**src/rtl/if_fetch_unit_pkg.sv**
```systemverilog
// Shared fetch-stage types and constants: datapath widths, reset/bubble defaults,
// fetch FSM encoding and the {pc, instr} entry carried through the output/skid registers.
// No logic beyond a PC alignment helper.
package if_fetch_unit_pkg;

    localparam int XLEN = 64;
    localparam int ILEN = 32;

    localparam logic [XLEN-1:0] DEFAULT_RESET_PC     = '0;
    localparam logic [ILEN-1:0] DEFAULT_BUBBLE_INSTR = '0;

    typedef enum logic {
        S_REQ  = 1'b0,
        S_WAIT = 1'b1
    } fetch_state_t;

    typedef struct packed {
        logic [XLEN-1:0] pc;
        logic [ILEN-1:0] instr;
    } fetch_entry_t;

    // Fetch addresses are always word aligned; the low two bits of a target are dropped.
    function automatic logic [XLEN-1:0] align_pc(input logic [XLEN-1:0] addr);
        return addr & ~{{(XLEN-2){1'b0}}, 2'b11};
    endfunction

endpackage

```
**src/rtl/if_fetch_unit_if.sv**
```systemverilog
// Instruction-memory read port: valid/ready request channel plus an in-order response strobe.
// Purely wiring; no latency of its own.
// Responses carry no ready: the requester must always be able to absorb one.
interface if_fetch_unit_if;
    import if_fetch_unit_pkg::*;

    logic            imem_req_valid;
    logic            imem_req_ready;
    logic [XLEN-1:0] imem_req_addr;
    logic            imem_rsp_valid;
    logic [ILEN-1:0] imem_rsp_data;

    // master: the fetch unit; slave: the instruction memory
    modport master (
        output imem_req_valid,
        output imem_req_addr,
        input  imem_req_ready,
        input  imem_rsp_valid,
        input  imem_rsp_data
    );

    modport slave (
        input  imem_req_valid,
        input  imem_req_addr,
        output imem_req_ready,
        output imem_rsp_valid,
        output imem_rsp_data
    );

endinterface

```
**src/rtl/if_fetch_unit_skid.sv**
```systemverilog
// One-entry {pc, instr} holding buffer for a response that arrives while ID is stalled.
// Load/consume take effect at the next clock edge; contents visible the cycle after load.
// No backpressure of its own: the owner must not issue a fetch while vld is high.
// Ports: clk, reset, load/load_dat, consume, clear -> vld/dat.
module if_fetch_unit_skid
    import if_fetch_unit_pkg::*;
(
    input  logic         clk,
    input  logic         reset,
    input  logic         load,
    input  fetch_entry_t load_dat,
    input  logic         consume,
    input  logic         clear,
    output logic         vld,
    output fetch_entry_t dat
);

    // clear (redirect) beats load, which beats consume: a load coincident with
    // a consume replaces the entry that was just moved to the output register.
    always_ff @(posedge clk) begin
        if (reset || clear) begin
            vld <= 1'b0;
        end else if (load) begin
            vld <= 1'b1;
        end else if (consume) begin
            vld <= 1'b0;
        end
    end

    always_ff @(posedge clk) begin
        if (reset) begin
            dat <= '0;
        end else if (load) begin
            dat <= load_dat;
        end
    end

endmodule

```
**src/rtl/if_fetch_unit.sv**
```systemverilog
// IF stage: owns the PC, fetches one word at a time from imem and presents it to IF/ID.
// Latency: request accept -> response cycle -> instruction on pc_out/instruction next cycle.
// Backpressure: id_stall holds the output register; a response caught behind a stall goes
// to the skid entry, and no new request is issued while that entry is occupied.
// Ports: clk, reset; imem (master side of the memory port); id_stall, redirect_valid/pc in;
// pc_out, instruction, if_id_write, if_id_flush out.
module if_fetch_unit
    import if_fetch_unit_pkg::*;
#(
    parameter logic [XLEN-1:0] RESET_PC     = DEFAULT_RESET_PC,
    parameter logic [ILEN-1:0] BUBBLE_INSTR = DEFAULT_BUBBLE_INSTR
) (
    input  logic                 clk,
    input  logic                 reset,
    if_fetch_unit_if.master      imem,
    input  logic                 id_stall,
    input  logic                 redirect_valid,
    input  logic [XLEN-1:0]      redirect_pc,
    output logic [XLEN-1:0]      pc_out,
    output logic [ILEN-1:0]      instruction,
    output logic                 if_id_write,
    output logic                 if_id_flush
);

    fetch_state_t    state_q, state_d;
    logic [XLEN-1:0] pc_q, pc_d;
    logic [XLEN-1:0] inflight_pc_q;
    logic            kill_q, kill_d;
    logic            out_vld_q, out_vld_d;
    fetch_entry_t    out_q, out_d;

    logic            skid_vld;
    fetch_entry_t    skid_dat;
    logic            skid_load, skid_consume, skid_clear;

    logic            req_fire;
    logic            inflight;
    logic            rsp_take;
    logic            consume;
    fetch_entry_t    rsp_entry;

    // kill_q marks a request whose response must be thrown away; no new request
    // may go out until that response has been seen, so one-outstanding still holds.
    assign imem.imem_req_valid = (state_q == S_REQ) && !skid_vld && !kill_q && !reset;
    assign imem.imem_req_addr  = pc_q;

    assign req_fire  = imem.imem_req_valid && imem.imem_req_ready;
    assign inflight  = (state_q == S_WAIT) || kill_q;
    assign rsp_take  = imem.imem_rsp_valid && (state_q == S_WAIT) && !kill_q && !redirect_valid;
    assign consume   = out_vld_q && !id_stall;
    assign rsp_entry = '{pc: inflight_pc_q, instr: imem.imem_rsp_data};

    always_comb begin
        state_d      = state_q;
        pc_d         = pc_q;
        kill_d       = kill_q;
        out_vld_d    = out_vld_q;
        out_d        = out_q;
        skid_load    = 1'b0;
        skid_consume = 1'b0;
        skid_clear   = 1'b0;

        unique case (state_q)
            S_REQ: begin
                if (req_fire) begin
                    state_d = S_WAIT;
                    pc_d    = pc_q + XLEN'(4);
                end
            end
            S_WAIT: begin
                if (imem.imem_rsp_valid) begin
                    state_d = S_REQ;
                end
            end
            default: state_d = S_REQ;
        endcase

        if (kill_q && imem.imem_rsp_valid) begin
            kill_d = 1'b0;
        end

        // Ordering: skid entry is always older than a same-cycle response.
        if (consume) begin
            if (skid_vld) begin
                out_d        = skid_dat;
                skid_consume = 1'b1;
                skid_load    = rsp_take;
            end else if (rsp_take) begin
                out_d = rsp_entry;
            end else begin
                out_vld_d = 1'b0;
            end
        end else if (!out_vld_q) begin
            if (rsp_take) begin
                out_d     = rsp_entry;
                out_vld_d = 1'b1;
            end
        end else begin
            skid_load = rsp_take;
        end

        // Redirect wins over everything. Anything still owed by memory after this
        // edge (a waiting request, or one accepted right now) becomes a kill.
        if (redirect_valid) begin
            pc_d       = align_pc(redirect_pc);
            out_vld_d  = 1'b0;
            skid_clear = 1'b1;
            state_d    = S_REQ;
            kill_d     = (inflight && !imem.imem_rsp_valid) || req_fire;
        end
    end

    always_ff @(posedge clk) begin
        if (reset) begin
            state_q       <= S_REQ;
            pc_q          <= RESET_PC;
            inflight_pc_q <= '0;
            kill_q        <= 1'b0;
            out_vld_q     <= 1'b0;
            out_q         <= '0;
        end else begin
            state_q   <= state_d;
            pc_q      <= pc_d;
            kill_q    <= kill_d;
            out_vld_q <= out_vld_d;
            out_q     <= out_d;
            if (req_fire) begin
                inflight_pc_q <= pc_q;
            end
        end
    end

    if_fetch_unit_skid u_skid (
        .clk      (clk),
        .reset    (reset),
        .load     (skid_load),
        .load_dat (rsp_entry),
        .consume  (skid_consume),
        .clear    (skid_clear),
        .vld      (skid_vld),
        .dat      (skid_dat)
    );

    assign pc_out      = out_vld_q ? out_q.pc    : '0;
    assign instruction = out_vld_q ? out_q.instr : BUBBLE_INSTR;
    assign if_id_write = !id_stall;
    assign if_id_flush = redirect_valid;

    a_rsp_has_owner: assert property (@(posedge clk) disable iff (reset)
        imem.imem_rsp_valid |-> ((state_q == S_WAIT) || kill_q));

    a_req_aligned: assert property (@(posedge clk) disable iff (reset)
        imem.imem_req_addr[1:0] == 2'b00);

endmodule

```
**src/flat_wrapper.sv**
```systemverilog
// flat-port wrapper written by rule: the top's interface ports become plain ports
module if_fetch_unit_flat import if_fetch_unit_pkg::*;
#(
    parameter logic [XLEN-1:0] RESET_PC     = DEFAULT_RESET_PC,
    parameter logic [ILEN-1:0] BUBBLE_INSTR = DEFAULT_BUBBLE_INSTR
)
  (clk, reset, id_stall, redirect_valid, redirect_pc, pc_out, instruction, if_id_write, if_id_flush, imem_imem_req_valid, imem_imem_req_addr, imem_imem_req_ready, imem_imem_rsp_valid, imem_imem_rsp_data);
  if_fetch_unit_if imem_i ();
  input  logic clk;
  input  logic reset;
  input  logic id_stall;
  input  logic redirect_valid;
  input  logic [XLEN-1:0] redirect_pc;
  output logic [XLEN-1:0] pc_out;
  output logic [ILEN-1:0] instruction;
  output logic if_id_write;
  output logic if_id_flush;
  output wire logic [$bits(imem_i.imem_req_valid)-1:0] imem_imem_req_valid;
  output wire logic [$bits(imem_i.imem_req_addr)-1:0] imem_imem_req_addr;
  input wire logic [$bits(imem_i.imem_req_ready)-1:0] imem_imem_req_ready;
  input wire logic [$bits(imem_i.imem_rsp_valid)-1:0] imem_imem_rsp_valid;
  input wire logic [$bits(imem_i.imem_rsp_data)-1:0] imem_imem_rsp_data;
  assign imem_imem_req_valid = imem_i.imem_req_valid;
  assign imem_imem_req_addr = imem_i.imem_req_addr;
  assign imem_i.imem_req_ready = imem_imem_req_ready;
  assign imem_i.imem_rsp_valid = imem_imem_rsp_valid;
  assign imem_i.imem_rsp_data = imem_imem_rsp_data;
  if_fetch_unit #(.RESET_PC(RESET_PC), .BUBBLE_INSTR(BUBBLE_INSTR)) u_core (.clk(clk), .reset(reset), .imem(imem_i), .id_stall(id_stall), .redirect_valid(redirect_valid), .redirect_pc(redirect_pc), .pc_out(pc_out), .instruction(instruction), .if_id_write(if_id_write), .if_id_flush(if_id_flush));
endmodule
```
**config.mk**
```make
export PLATFORM = ihp-sg13g2
export DESIGN_NAME = if_fetch_unit_flat
export DESIGN_NICKNAME = d
export VERILOG_FILES = /design/src/rtl/if_fetch_unit_pkg.sv /design/src/rtl/if_fetch_unit_if.sv /design/src/rtl/if_fetch_unit_skid.sv /design/src/rtl/if_fetch_unit.sv /design/src/flat_wrapper.sv
export SDC_FILE = /design/constraint.sdc
export NUM_CORES = 1
export LEC_CHECK = 0
export BUFFER_PORTS_ARGS = -buffer_cell sg13g2_buf_2
export CAP_MARGIN = 20
export CORE_MARGIN = 30
export CORE_UTILIZATION = 50
export CTS_CLUSTER_SIZE = 8
export DETAILED_ROUTE_END_ITERATION = 10
export GPL_ROUTABILITY_DRIVEN = 0
export GPL_TIMING_DRIVEN = 0
export HOLD_SLACK_MARGIN = 0.1
export PLACE_DENSITY = 0.76
export SYNTH_ARGS = -nofsm -noshare
export SYNTH_HDL_FRONTEND = slang
export SYNTH_HIERARCHICAL = 1
export SYNTH_SLANG_ARGS = --single-unit
```
**constraint.sdc**
```tcl
create_clock -name clk -period 1.5 [get_ports clk]
set_input_delay 0.15 -clock clk [delete_from_list [all_inputs] [get_ports clk]]
set_output_delay 0.15 -clock clk [all_outputs]
set_load 0.02 [all_outputs]
```
Yosys cells after proc, flatten, opt, wreduce, memory -nomap -nowiden

Index checks and enable logic that the tools add are counted.

Latch bits: 0
Input bits: 102
Output and inout bits: 163
Bits in read-only memories: 0
Logic and storage cells: 70
Memories kept: 0
Register bits after elaboration: 324
Bits in writable memories: 0

$mul: 0
Equal/unequal tests: 4
Multiplexer cells: 27
Shift operators: 0
Magnitude comparators: 0
Div/mod/pow operators: 0
Add/subtract/negate cells: 1
Bitwise logic cells: 1
Reductions and logical operators: 26

Operators with widths:

| operator              | count |
|---|---|
| $mux 96               | 4 |
| $mux 64               | 4 |
| $add 64x3->64 const B | 1 |
| $mux 32               | 1 |
| $mux 1                | 17 |
| $logic_and 1x1->1     | 10 |
| $ne 2x2->1 const B    | 4 |
| $logic_not 1->1       | 6 |
| $reduce_and 2->1      | 3 |
| $reduce_bool 2->1     | 3 |
| $logic_or 1x1->1      | 3 |
| $pmux 1 s2            | 1 |
| $reduce_or 2->1       | 1 |
| $not 1->1             | 1 |

Logic depth before layout (Yosys ltp)

Gate-level depths: netlist of run 1.

Depth after elaboration: 8
Depth in mapped cells: 11
Gate-level depth less buffers: 6

Modules after synthesis

The synthesis of run 1 kept the hierarchy.

By module, submodules not included:

| module             | area an instance (µm²) | times used | cells each | sequential area each (µm²) |
|---|---|---|---|---|
| if_fetch_unit      | 21928.5                | 1          | 1384       | 10924.5 |
| if_fetch_unit_skid | 8438.8                 | 1          | 422        | 4751.9 |

Worst setup path after synthesis of run 1

No wires, ideal clock.

Kind: reg-to-reg
From: reg u_core.pc_q[2] (netlist: u_core/imem.imem_req_addr[2])
To: reg u_core.pc_q[54] (netlist: u_core/imem.imem_req_addr[54])
Library setup time: 116 ps
Data required time: 1384 ps
Setup slack: 2 ps
Arrival: 1382 ps
Cell stages (with the launch flop): 10
Period minus slack after synthesis: 1498 ps
Path buffers: 4
Cell sequence: dfrbpq_1 > buf_8 > nand4_1 > or4_1 > buf_2 > or4_1 > buf_1 > buf_4 > nor4_1 > or3_1

Cells in the longest elaborated chain, start to end: 4

Ends and longest elaborated chain:

| element                | line                 | RTL |
|---|---|---|
| start, declared        | if_fetch_unit.sv:26  | `logic [XLEN-1:0] pc_q, pc_d;` |
| start signal, assigned | if_fetch_unit.sv:123 | `pc_q <= pc_d;` |
| $add 64x3->64          | if_fetch_unit.sv:67  | `pc_d = pc_q + XLEN'(4);` |
| $mux 64                | if_fetch_unit.sv:65  | `if (req_fire) begin` |
| $mux 64                | if_fetch_unit.sv:63  | `unique case (state_q)` |
| $mux 64                | if_fetch_unit.sv:104 | `if (redirect_valid) begin` |

No other way between the ends. The select of a mux whose other input is x is not followed.
A chain may end at the register's enable or synchronous reset.

Worst setup path in the final report of run 1

From: reg u_core.pc_q[29] (netlist: u_core/imem.imem_req_addr[29])
To: reg u_core.pc_q[62] (netlist: u_core/imem.imem_req_addr[62])

Same word-level chain as after synthesis.

==> results.json, run 1 <==
{
  "status": "complete, but fails checks",
  "violations": "negative setup slack",
  "htreeDepth": 3,
  "clockBufferDepth": 3,
  "cp.required_ns": 1.68,
  "n_tap_cell": 0,
  "syn-instance-count": 1806,
  "routedLengthmetal2_um": 42670,
  "route.vias.total": 16290,
  "io_pins": 265,
  "drv_fanout": 0,
  "drt_iter0_drc": 1087,
  "die_x_um": 306.4,
  "ys_seq_area_share_pct": 51.62,
  "layout_min_cycle_time_ns": 1.591,
  "max_freq_ghz": 0.6285,
  "drc_errors": 0,
  "routed_wl_um": 83950,
  "final_common_cell": "tiehi",
  "maxCapViolCount": 0,
  "rows": 65,
  "cts_tree": "done",
  "initial_utilization_pct": 50.29,
  "holdWs_ns": 0.1124,
  "drive_above_1_share_pct": 25.19,
  "fin_skew_ns": 0.008310,
  "grt_use_total_pct": 11.08,
  "final_util_pct": 70.38,
  "clock-sinks": 320,
  "grt_pass1_vias": 16330,
  "arrival_ns": 1.77,
  "slew_headroom_pct": 86.78,
  "ant_nets": 0,
  "coreArea_um2": 60380,
  "viasPerCell": 5.966,
  "metal4WireLength_um": 4613,
  "io_buffer_count": 258,
  "critPathKind": "reg -> reg",
  "grt_overflow": 0,
  "cts_inserted_buffers": 49,
  "fin_crit_sh_pct": 106.1,
  "num_antenna_cells": 0,
  "report.final.slew_viol_count": 0,
  "clk_pin_slew_ns": 0.03,
  "antenna_found_initial": 0,
  "r2r_slack_ns": -0.09,
  "p_leak_nw": 1471,
  "cellPowerDensity_nw_per_um2": 470.1,
  "grt_pass1_wl_um": 120200,
  "rsz0062_at_grt": "yes",
  "fin_nets": 2835,
  "final_cell_mix": "tiehi, buf_2, dfrbpq_1",
  "crit_fanout": 8,
  "dr.pass1.iters": 5,
  "finalHoldViolCount": 0,
  "wl_metal3_um": 36630,
  "insertion_delay_ns": 0.31,
  "min_path_type": "in -> reg",
  "yosys_warnings": 5,
  "tightest_slew_ns": 0.3316,
  "synth_cell_types": 36,
  "grt_max_degree": 9,
  "wl_per_cell_um": 30.74,
  "areaGrowthSynthToFinish_pct": 39.94,
  "vdd_ir_drop_max_uv": 19320,
  "worstSetupEndpointType": "flop",
  "crit_path_start_kind": "flop",
  "fp.dieH_um": 306.4,
  "clockRootBuffer": "buf_8",
  "setup_viol": 53,
  "dieArea_um2": 93910,
  "avgSynthCellArea_um2": 16.81,
  "ys_ff_latch": 320,
  "fill_cells": 2677,
  "fin_ws_ns": -0.09111,
  "hpwlAfterDp_um": 63670,
  "synthesis.area_um2": 30370
}
synthesized netlist by cell type (all sizes together):
library cell / n / area share, %
nand2b: 107 / 3.2
a21oi: 213 / 7.7
tiehi: 2 / 0.048
and3: 12 / 0.50
nand4: 20 / 0.72
xnor2: 16 / 0.76
or4: 11 / 0.53
mux2: 1 / 0.060
nor2: 130 / 3.1
inv: 19 / 0.38
nor3: 110 / 3.3
dfrbpq: 320 / 52
nand3b: 2 / 0.084
or3: 8 / 0.33
nor2b: 7 / 0.21
and4: 32 / 1.5
nor4: 44 / 1.9
tielo: 1 / 0.024
a21o: 4 / 0.17
buf: 184 / 6.8
a22oi: 8 / 0.29
a221oi: 94 / 4.5
and2: 112 / 3.3
nand3: 34 / 1.0
nand2: 256 / 6.1
o21ai: 32 / 0.96
or2: 25 / 0.75
xor2: 2 / 0.096
per-stage QoR:
stage               TNS [ns]  std cells  power (mW)  setup slack (ns)  cell area (µm²)
CTS                   -3.880       2702       19.92           -0.1329            41040
floorplan                  0       2127       12.51          0.001809            32700
global placement      -62.78       2385       12.89           -0.4211            35040
finish                -1.327       2731       19.98          -0.09111            42500
detailed placement   -234.28       2537       12.98            -1.182            36140
global route          -8.327       2731       20.40           -0.1720            42500
final cells by class:
| cell class | count | area, µm² | share of cell area (%) |
|---|---|---|---|
| Sequential cell | 320 | 15730 | 37.01 |
| Multi-Input combinational cell | 1280 | 12990 | 30.57 |
| Timing Repair Buffer | 569 | 6860 | 16.14 |
| Buffer | 170 | 2422 | 5.700 |
| Tie cell | 324 | 2351 | 5.533 |
| Clock buffer | 49 | 2027 | 4.769 |
| Inverter | 19 | 116.1 | 0.2733 |
where the power goes:
part	internal, mW	switching, mW	total [mW]
Clock	4.30	2.47	6.77
Combinational	0.539	0.712	1.25
Sequential	11.8	0.152	12.0
metal layers:
metal   global-route usage [%]  share of wire, %
Metal3                   17.61                44
Metal5                       0             0.037
Metal4                  0.5421               5.5
Metal2                   27.14                51
path summary, 6_finish.rpt:
path / startpoint / end / cells after the start
worst max-delay path: u_core/imem.imem_req_addr[29]$_SDFFE_PP0P_ / u_core/imem.imem_req_addr[62]$_SDFFE_PP0P_ / 12
worst min register to register: u_core/u_skid/dat[58]$_SDFFE_PP0P_ / u_core/u_skid/dat[58]$_SDFFE_PP0P_ / 2
worst max register to register: u_core/imem.imem_req_addr[29]$_SDFFE_PP0P_ / u_core/imem.imem_req_addr[62]$_SDFFE_PP0P_ / 12
worst min-delay path: redirect_pc[44] / u_core/imem.imem_req_addr[44]$_SDFFE_PP0P_ / 3
critical path: stages (launching register included):
cell and delay [ns]:
dfrbpq_2 0.19, buf_8 0.08, and4_1 0.15, buf_8 0.08, nand4_1 0.11, buf_2 0.12, nor4_2 0.15, buf_2 0.13
buf_8 0.09, buf_16 0.07, buf_16 0.07, and4_1 0.16, nor4_2 0.04
registers in the layout, summed over array words and instances, names as in the netlist:
register                   flops
u_core/kill_q                  1
u_core/out_q                  96
u_core/inflight_pc_q          62
u_core/u_skid/dat             96
u_core/imem.imem_req_addr     62
u_core/state_q                 1
u_core/u_skid/vld              1
u_core/out_vld_q               1
kinds of logic (layout without fill, tap and decap cells):
logic type	after synthesis	count (layout)	share of synthesized area (%)
DFF	320	320	51.62
muxes	1	1	0.05975
and+or+nand+nor	910	910	26.59
xor gates and xnor gates	18	18	0.8604
buffers and inverters	203	807	7.218
other	3	324	0.07170
AOI/OAI and AO/OA	351	351	13.57
timing repair:
item                                    4_1_cts  5_1_grt
setup buffers                                40       39
resized for setup                           224      178
endpoints found under the hold margin       125        0
gates cloned                                  0        0
endpoints found under the setup margin      366      310
pin swaps                                    37       90
hold buffers                                 87        0
(Power assumes the default switching activity.)
==> run 2: changes to the inputs <==
- PLACE_DENSITY: 0.76 -> 0.73
- clock period: 1.5 -> 1.9 ns (I/O delays scaled with it)
==> run 2 against run 1 <==
Combinational power shrank 28%. Core utilization shrank 4.5 points. Non-clock buffer count shrank 52. Sequential power shrank 22%. First-iteration DRC count shrank 10%. Cell count shrank 1.9%. Sequential share of layout area grew 2.4 points. The run now ends clean. Worst setup slack gained 0.12 ns. Critical path type unchanged. Worst hold slack gained 0.020 ns. Critical path depth shrank 3. Design area shrank 6.3%. Sequential cell count is the same.
==> results.json, run 2 (synthesized netlist as in run 1, its figures left out) <==
{
  "num_antenna_cells": 0,
  "tightest_slew_ns": 0.5630,
  "dieArea_um2": 93910,
  "top_regs": "u_core/out_q x96, u_core/u_skid/dat x96",
  "drt_iter0_drc": 973,
  "insertion_delay_ns": 0.31,
  "io_buffer_count": 258,
  "hpwlAfterDp_um": 64340,
  "fin_crit_sh_pct": 98.64,
  "fin_skew_ns": 0.009202,
  "routedLengthmetal2_um": 39750,
  "multiInputGateArea_um2": 12530,
  "cp_slowest_stage_delay_ns": 0.26,
  "routed_wl_um": 80600,
  "grt_overflow": 0,
  "coreArea_um2": 60380,
  "path_cells": "nand4_1 -> or4_1 -> buf_2 -> or4_1 -> buf_1 -> buf_4 -> buf_2 -> o21ai_1 -> nand4_1",
  "finalHoldViolCount": 0,
  "fin_ws_ns": 0.02592,
  "crit_fanout": 8,
  "cp.required_ns": 2.06,
  "rows": 65,
  "clock-sinks": 320,
  "clockBufferDepth": 3,
  "drc_errors": 0,
  "wl_metal3_um": 36110,
  "critPathKind": "reg -> reg",
  "slew_headroom_pct": 77.55,
  "cellPowerDensity_nw_per_um2": 393.0,
  "route.vias.total": 15810,
  "cts_tree": "done",
  "grt_max_degree": 9,
  "dr.pass1.iters": 5,
  "grt_pass1_wl_um": 119400,
  "holdWs_ns": 0.1327,
  "crit_slowest_cell": "dfrbpq_1",
  "final_util_pct": 65.91,
  "wl_per_cell_um": 30.09,
  "initial_utilization_pct": 50.29,
  "metal4WireLength_um": 4707,
  "total_power_mw": 15.64,
  "clk_pin_slew_ns": 0.03,
  "drv_fanout": 0,
  "io_pins": 265,
  "dp_worst_setup_slack_ns": -0.8020,
  "drive_above_1_share_pct": 19.15,
  "worstSetupEndpointType": "flop",
  "fin_nets": 2783,
  "max_freq_ghz": 0.5336,
  "final_cell_mix": "buf_2, tiehi, dfrbpq_1",
  "arrival_ns": 2.03,
  "maxCapViolCount": 0,
  "antenna_found_initial": 0,
  "fp.dieH_um": 306.4,
  "cts_inserted_buffers": 49,
  "vdd_ir_drop_max_uv": 29850,
  "n_tap_cell": 0,
  "status": "finished, final reports clean",
  "seqCellArea_um2": 15680,
  "grt_pass1_vias": 16410,
  "dpl-instance-area_um2": 36140,
  "viasPerCell": 5.901,
  "p_leak_nw": 1542,
  "min_path_type": "in -> reg",
  "die_x_um": 306.4,
  "finalInstanceArea_um2": 39800,
  "fill_cells": 2970,
  "rsz0062_at_grt": "yes",
  "grt_use_total_pct": 10.97,
  "final_common_cell": "buf_2",
  "setup_viol": 0,
  "report.final.slew_viol_count": 0,
  "htreeDepth": 3,
  "clockRootBuffer": "buf_8",
  "areaGrowthSynthToFinish_pct": 31.06,
  "crit_path_start_kind": "flop",
  "layout_min_cycle_time_ns": 1.874,
  "ant_nets": 0
}
==> run 2: metrics by stage <==
step | TNS [ns] | instances
after floorplan | 0 | 2127
after global placement | -1.319 | 2385
after detailed placement | -114.12 | 2537
after CTS | -0.02465 | 2667
after global routing | -0.2227 | 2679
final | 0 | 2679
==> run 2: final cells by class <==
type	instances	share of cell area (%)
Buffer	183	5.270
Clock buffer	49	5.092
Inverter	19	0.2918
Multi-Input combinational cell	1280	31.49
Sequential cell	320	39.39
Tie cell	324	5.908
Timing Repair Buffer	504	12.56
==> run 2: repair_timing <==
action                     in CTS  in global routing
hold endpoints to repair       82                  1
setup endpoints to repair     259                208
resized for setup              33                 34
pin swaps                       3                 11
hold buffers                   79                  1
setup buffers                   2                 12
==> run 2: final timing paths <==
check | startpoint | end | cells past startpoint | slack [ns]
min reg2reg | u_core/u_skid/dat[2]$_SDFFE_PP0P_ | u_core/u_skid/dat[2]$_SDFFE_PP0P_ | 2 | 0.30
max | u_core/imem.imem_req_addr[5]$_SDFFE_PP0P_ | u_core/imem.imem_req_addr[56]$_SDFFE_PP0P_ | 9 | 0.03
min | redirect_pc[51] | u_core/imem.imem_req_addr[51]$_SDFFE_PP0P_ | 3 | 0.13
max reg2reg | u_core/imem.imem_req_addr[5]$_SDFFE_PP0P_ | u_core/imem.imem_req_addr[56]$_SDFFE_PP0P_ | 9 | 0.03
==> run 2: worst max-delay path: cells and delay by family (launching register included) <==
family / cells / cell delay (ns)
and+or+nand+nor: 4 / 0.82
buffers and inverters: 4 / 0.53
DFF: 1 / 0.26
AOI/OAI and AO/OA: 1 / 0.11
==> run 2: power by group <==
part	switching [mW]	internal (mW)	total, mW
combinational	0.534	0.363	0.898
clock	1.93	3.40	5.33
sequential	0.113	9.30	9.42
==> run 2: layer usage <==
metal	track usage [%]	part of all wire (%)
Metal2	26.31	49
Metal3	17.69	45
Metal4	0.7744	5.8
Metal5	0	0.038
==> run 3: changes to the inputs <==
- PLACE_DENSITY: 0.73 -> 0.76
- clock period: 1.9 -> 1.51 ns (I/O delays scaled with it)
==> run 3 against run 2 <==
The run now ends with negative setup slack unresolved. Cell count increased by 1.9%. Worst hold slack worse by 0.025 ns. Critical path type unchanged. Global-route usage grew 0.095 points. Sequential power rose by 26%. First-iteration DRC count rose by 9.2%. Highest routed layer unchanged. Maximum frequency rose by 17%. Non-clock buffer count is 50 higher.
==> results.json, run 3 (synthesized netlist as in run 1, its figures left out) <==
{
  "timing.rr.start": "u_core/imem.imem_req_addr[6]$_SDFFE_PP0P_",
  "fill_cells": 2737,
  "drv_fanout": 0,
  "cellPowerDensity_nw_per_um2": 469.6,
  "rows": 65,
  "antenna_found_initial": 0,
  "hold_path.startpoint": "redirect_pc[44]",
  "die_x_um": 306.4,
  "htreeDepth": 3,
  "worstSetupEndpointType": "flop",
  "io_pins": 265,
  "grt_overflow": 0,
  "viasPerCell": 5.947,
  "final_cell_mix": "tiehi, buf_2, dfrbpq_1",
  "ant_nets": 0,
  "clock-sinks": 320,
  "grt_pass1_wl_um": 120100,
  "fin_ws_ns": -0.09839,
  "routed_wl_um": 83730,
  "p_leak_nw": 1475,
  "drt_iter0_drc": 1063,
  "num_antenna_cells": 0,
  "cp_slowest_stage_delay_ns": 0.24,
  "clk_pin_slew_ns": 0.03,
  "crit_buf_inv": 5,
  "tightest_slew_ns": 0.3393,
  "drc_errors": 0,
  "n_tap_cell": 0,
  "top_regs": "u_core/out_q x96, u_core/u_skid/dat x96",
  "fin_skew_ns": 0.007994,
  "rsz0062_at_grt": "yes",
  "crit_path_start_kind": "flop",
  "min_path_type": "in -> reg",
  "dpl-instance-area_um2": 36140,
  "dieArea_um2": 93910,
  "critPathKind": "reg -> reg",
  "vdd_ir_drop_max_uv": 16290,
  "final_util_pct": 69.89,
  "fin_crit_sh_pct": 106.5,
  "clockBufferDepth": 3,
  "drive_above_1_share_pct": 24.95,
  "slew_headroom_pct": 86.47,
  "clockRootBuffer": "buf_8",
  "cts_tree": "done",
  "areaGrowthSynthToFinish_pct": 38.98,
  "status": "complete, but fails checks",
  "cp.required_ns": 1.69,
  "grt_pass1_vias": 16300,
  "seqCellArea_um2": 15730,
  "finalHoldViolCount": 0,
  "grt_use_total_pct": 11.07,
  "fp.dieH_um": 306.4,
  "critPathLaunch": "u_core/imem.imem_req_addr[6]$_SDFFE_PP0P_",
  "layout_min_cycle_time_ns": 1.608,
  "final_common_cell": "tiehi",
  "initial_utilization_pct": 50.29,
  "fin_nets": 2833,
  "cts_inserted_buffers": 49,
  "dr.pass1.iters": 5,
  "finalSetupTns_ns": -1.590,
  "io_buffer_count": 258,
  "arrival_ns": 1.79,
  "coreArea_um2": 60380,
  "wl_per_cell_um": 30.68,
  "max_freq_ghz": 0.6217,
  "cpLargestDelayFamily": "simple AND/OR/NAND/NOR gates",
  "route.vias.total": 16230,
  "crit_fanout": 8,
  "violations": "negative setup slack",
  "insertion_delay_ns": 0.31,
  "report.final.slew_viol_count": 0,
  "path_cells": "nand4_1 -> or4_1 -> buf_8 -> nor4_2 -> buf_2 -> buf_8 -> buf_16 -> buf_16 -> and4_1 -> nor4_2",
  "finalInstanceArea_um2": 42200,
  "multiInputGateArea_um2": 12970,
  "hpwlAfterDp_um": 63670,
  "setup_viol": 36,
  "grt_max_degree": 9,
  "maxCapViolCount": 0,
  "crit_slowest_cell": "or4_1"
}
## run 3: cell count changes in the layout (fill, tap and decap cells not counted), sizes merged
| cell | previous run | this run |
|---|---|---|
| dlygate4sd3 | 80 | 87 |
| buf | 656 | 699 |
## run 3: path summary, 6_finish.rpt
path         cells after the start  slack [ns]                                         end
max                             10        -0.1  u_core/imem.imem_req_addr[62]$_SDFFE_PP0P_
min                              3        0.11  u_core/imem.imem_req_addr[44]$_SDFFE_PP0P_
max reg2reg                     10        -0.1  u_core/imem.imem_req_addr[62]$_SDFFE_PP0P_
min reg2reg                      2        0.30          u_core/u_skid/dat[93]$_SDFFE_PP0P_
## run 3: where the power goes
part           total, mW  internal, mW  switching [mW]
combinational       1.23         0.530           0.703
clock               6.71          4.28            2.44
sequential          11.9          11.7           0.152
total               19.8          16.5            3.29
## run 3: cell type report
class                           instances  area share [%]
Buffer                                170           5.529
Clock buffer                           49           4.802
Inverter                               19          0.2751
Tie cell                              324           5.572
Sequential cell                       320           37.26
Timing Repair Buffer                  567           15.83
Multi-Input combinational cell       1280           30.73
## run 3: routing by layer
layer,share of wire [%],vias up,track usage [%],wire length (µm)
Metal2,50,7455,27.09,42210
Metal1,-,8095,-,-
Metal3,44,669,17.61,36530
Metal4,5.9,10,0.5238,4920
Metal5,0.080,-,0,67
## run 3: what timing repair did
action | CTS | global route
gates resized for setup | 211 | 166
endpoints found under the hold margin | 124 | 0
hold buffers | 87 | 0
setup endpoints to repair | 360 | 307
setup buffers | 39 | 37
pin swaps | 36 | 54
## run 3: through the flow
stage	instances	power [mW]	hold slack [ns]	setup WS, ns
6_report	2729	19.82	0.1077	-0.09839
5_1_grt	2729	20.25	0.1158	-0.1658
3_5_place_dp	2537	12.90	0.2944	-1.173
3_3_place_gp	2385	12.81	0.2882	-0.4121
2_1_floorplan	2127	12.42	0.2561	0.01181
4_1_cts	2701	19.79	0.1115	-0.1229
## run 3: worst reg2reg max path, delay by kind of cell, from the launching register on
family | cells | stage delay, ns
buf+inv | 5 | 0.48
simple gates | 5 | 0.80
flops | 1 | 0.21
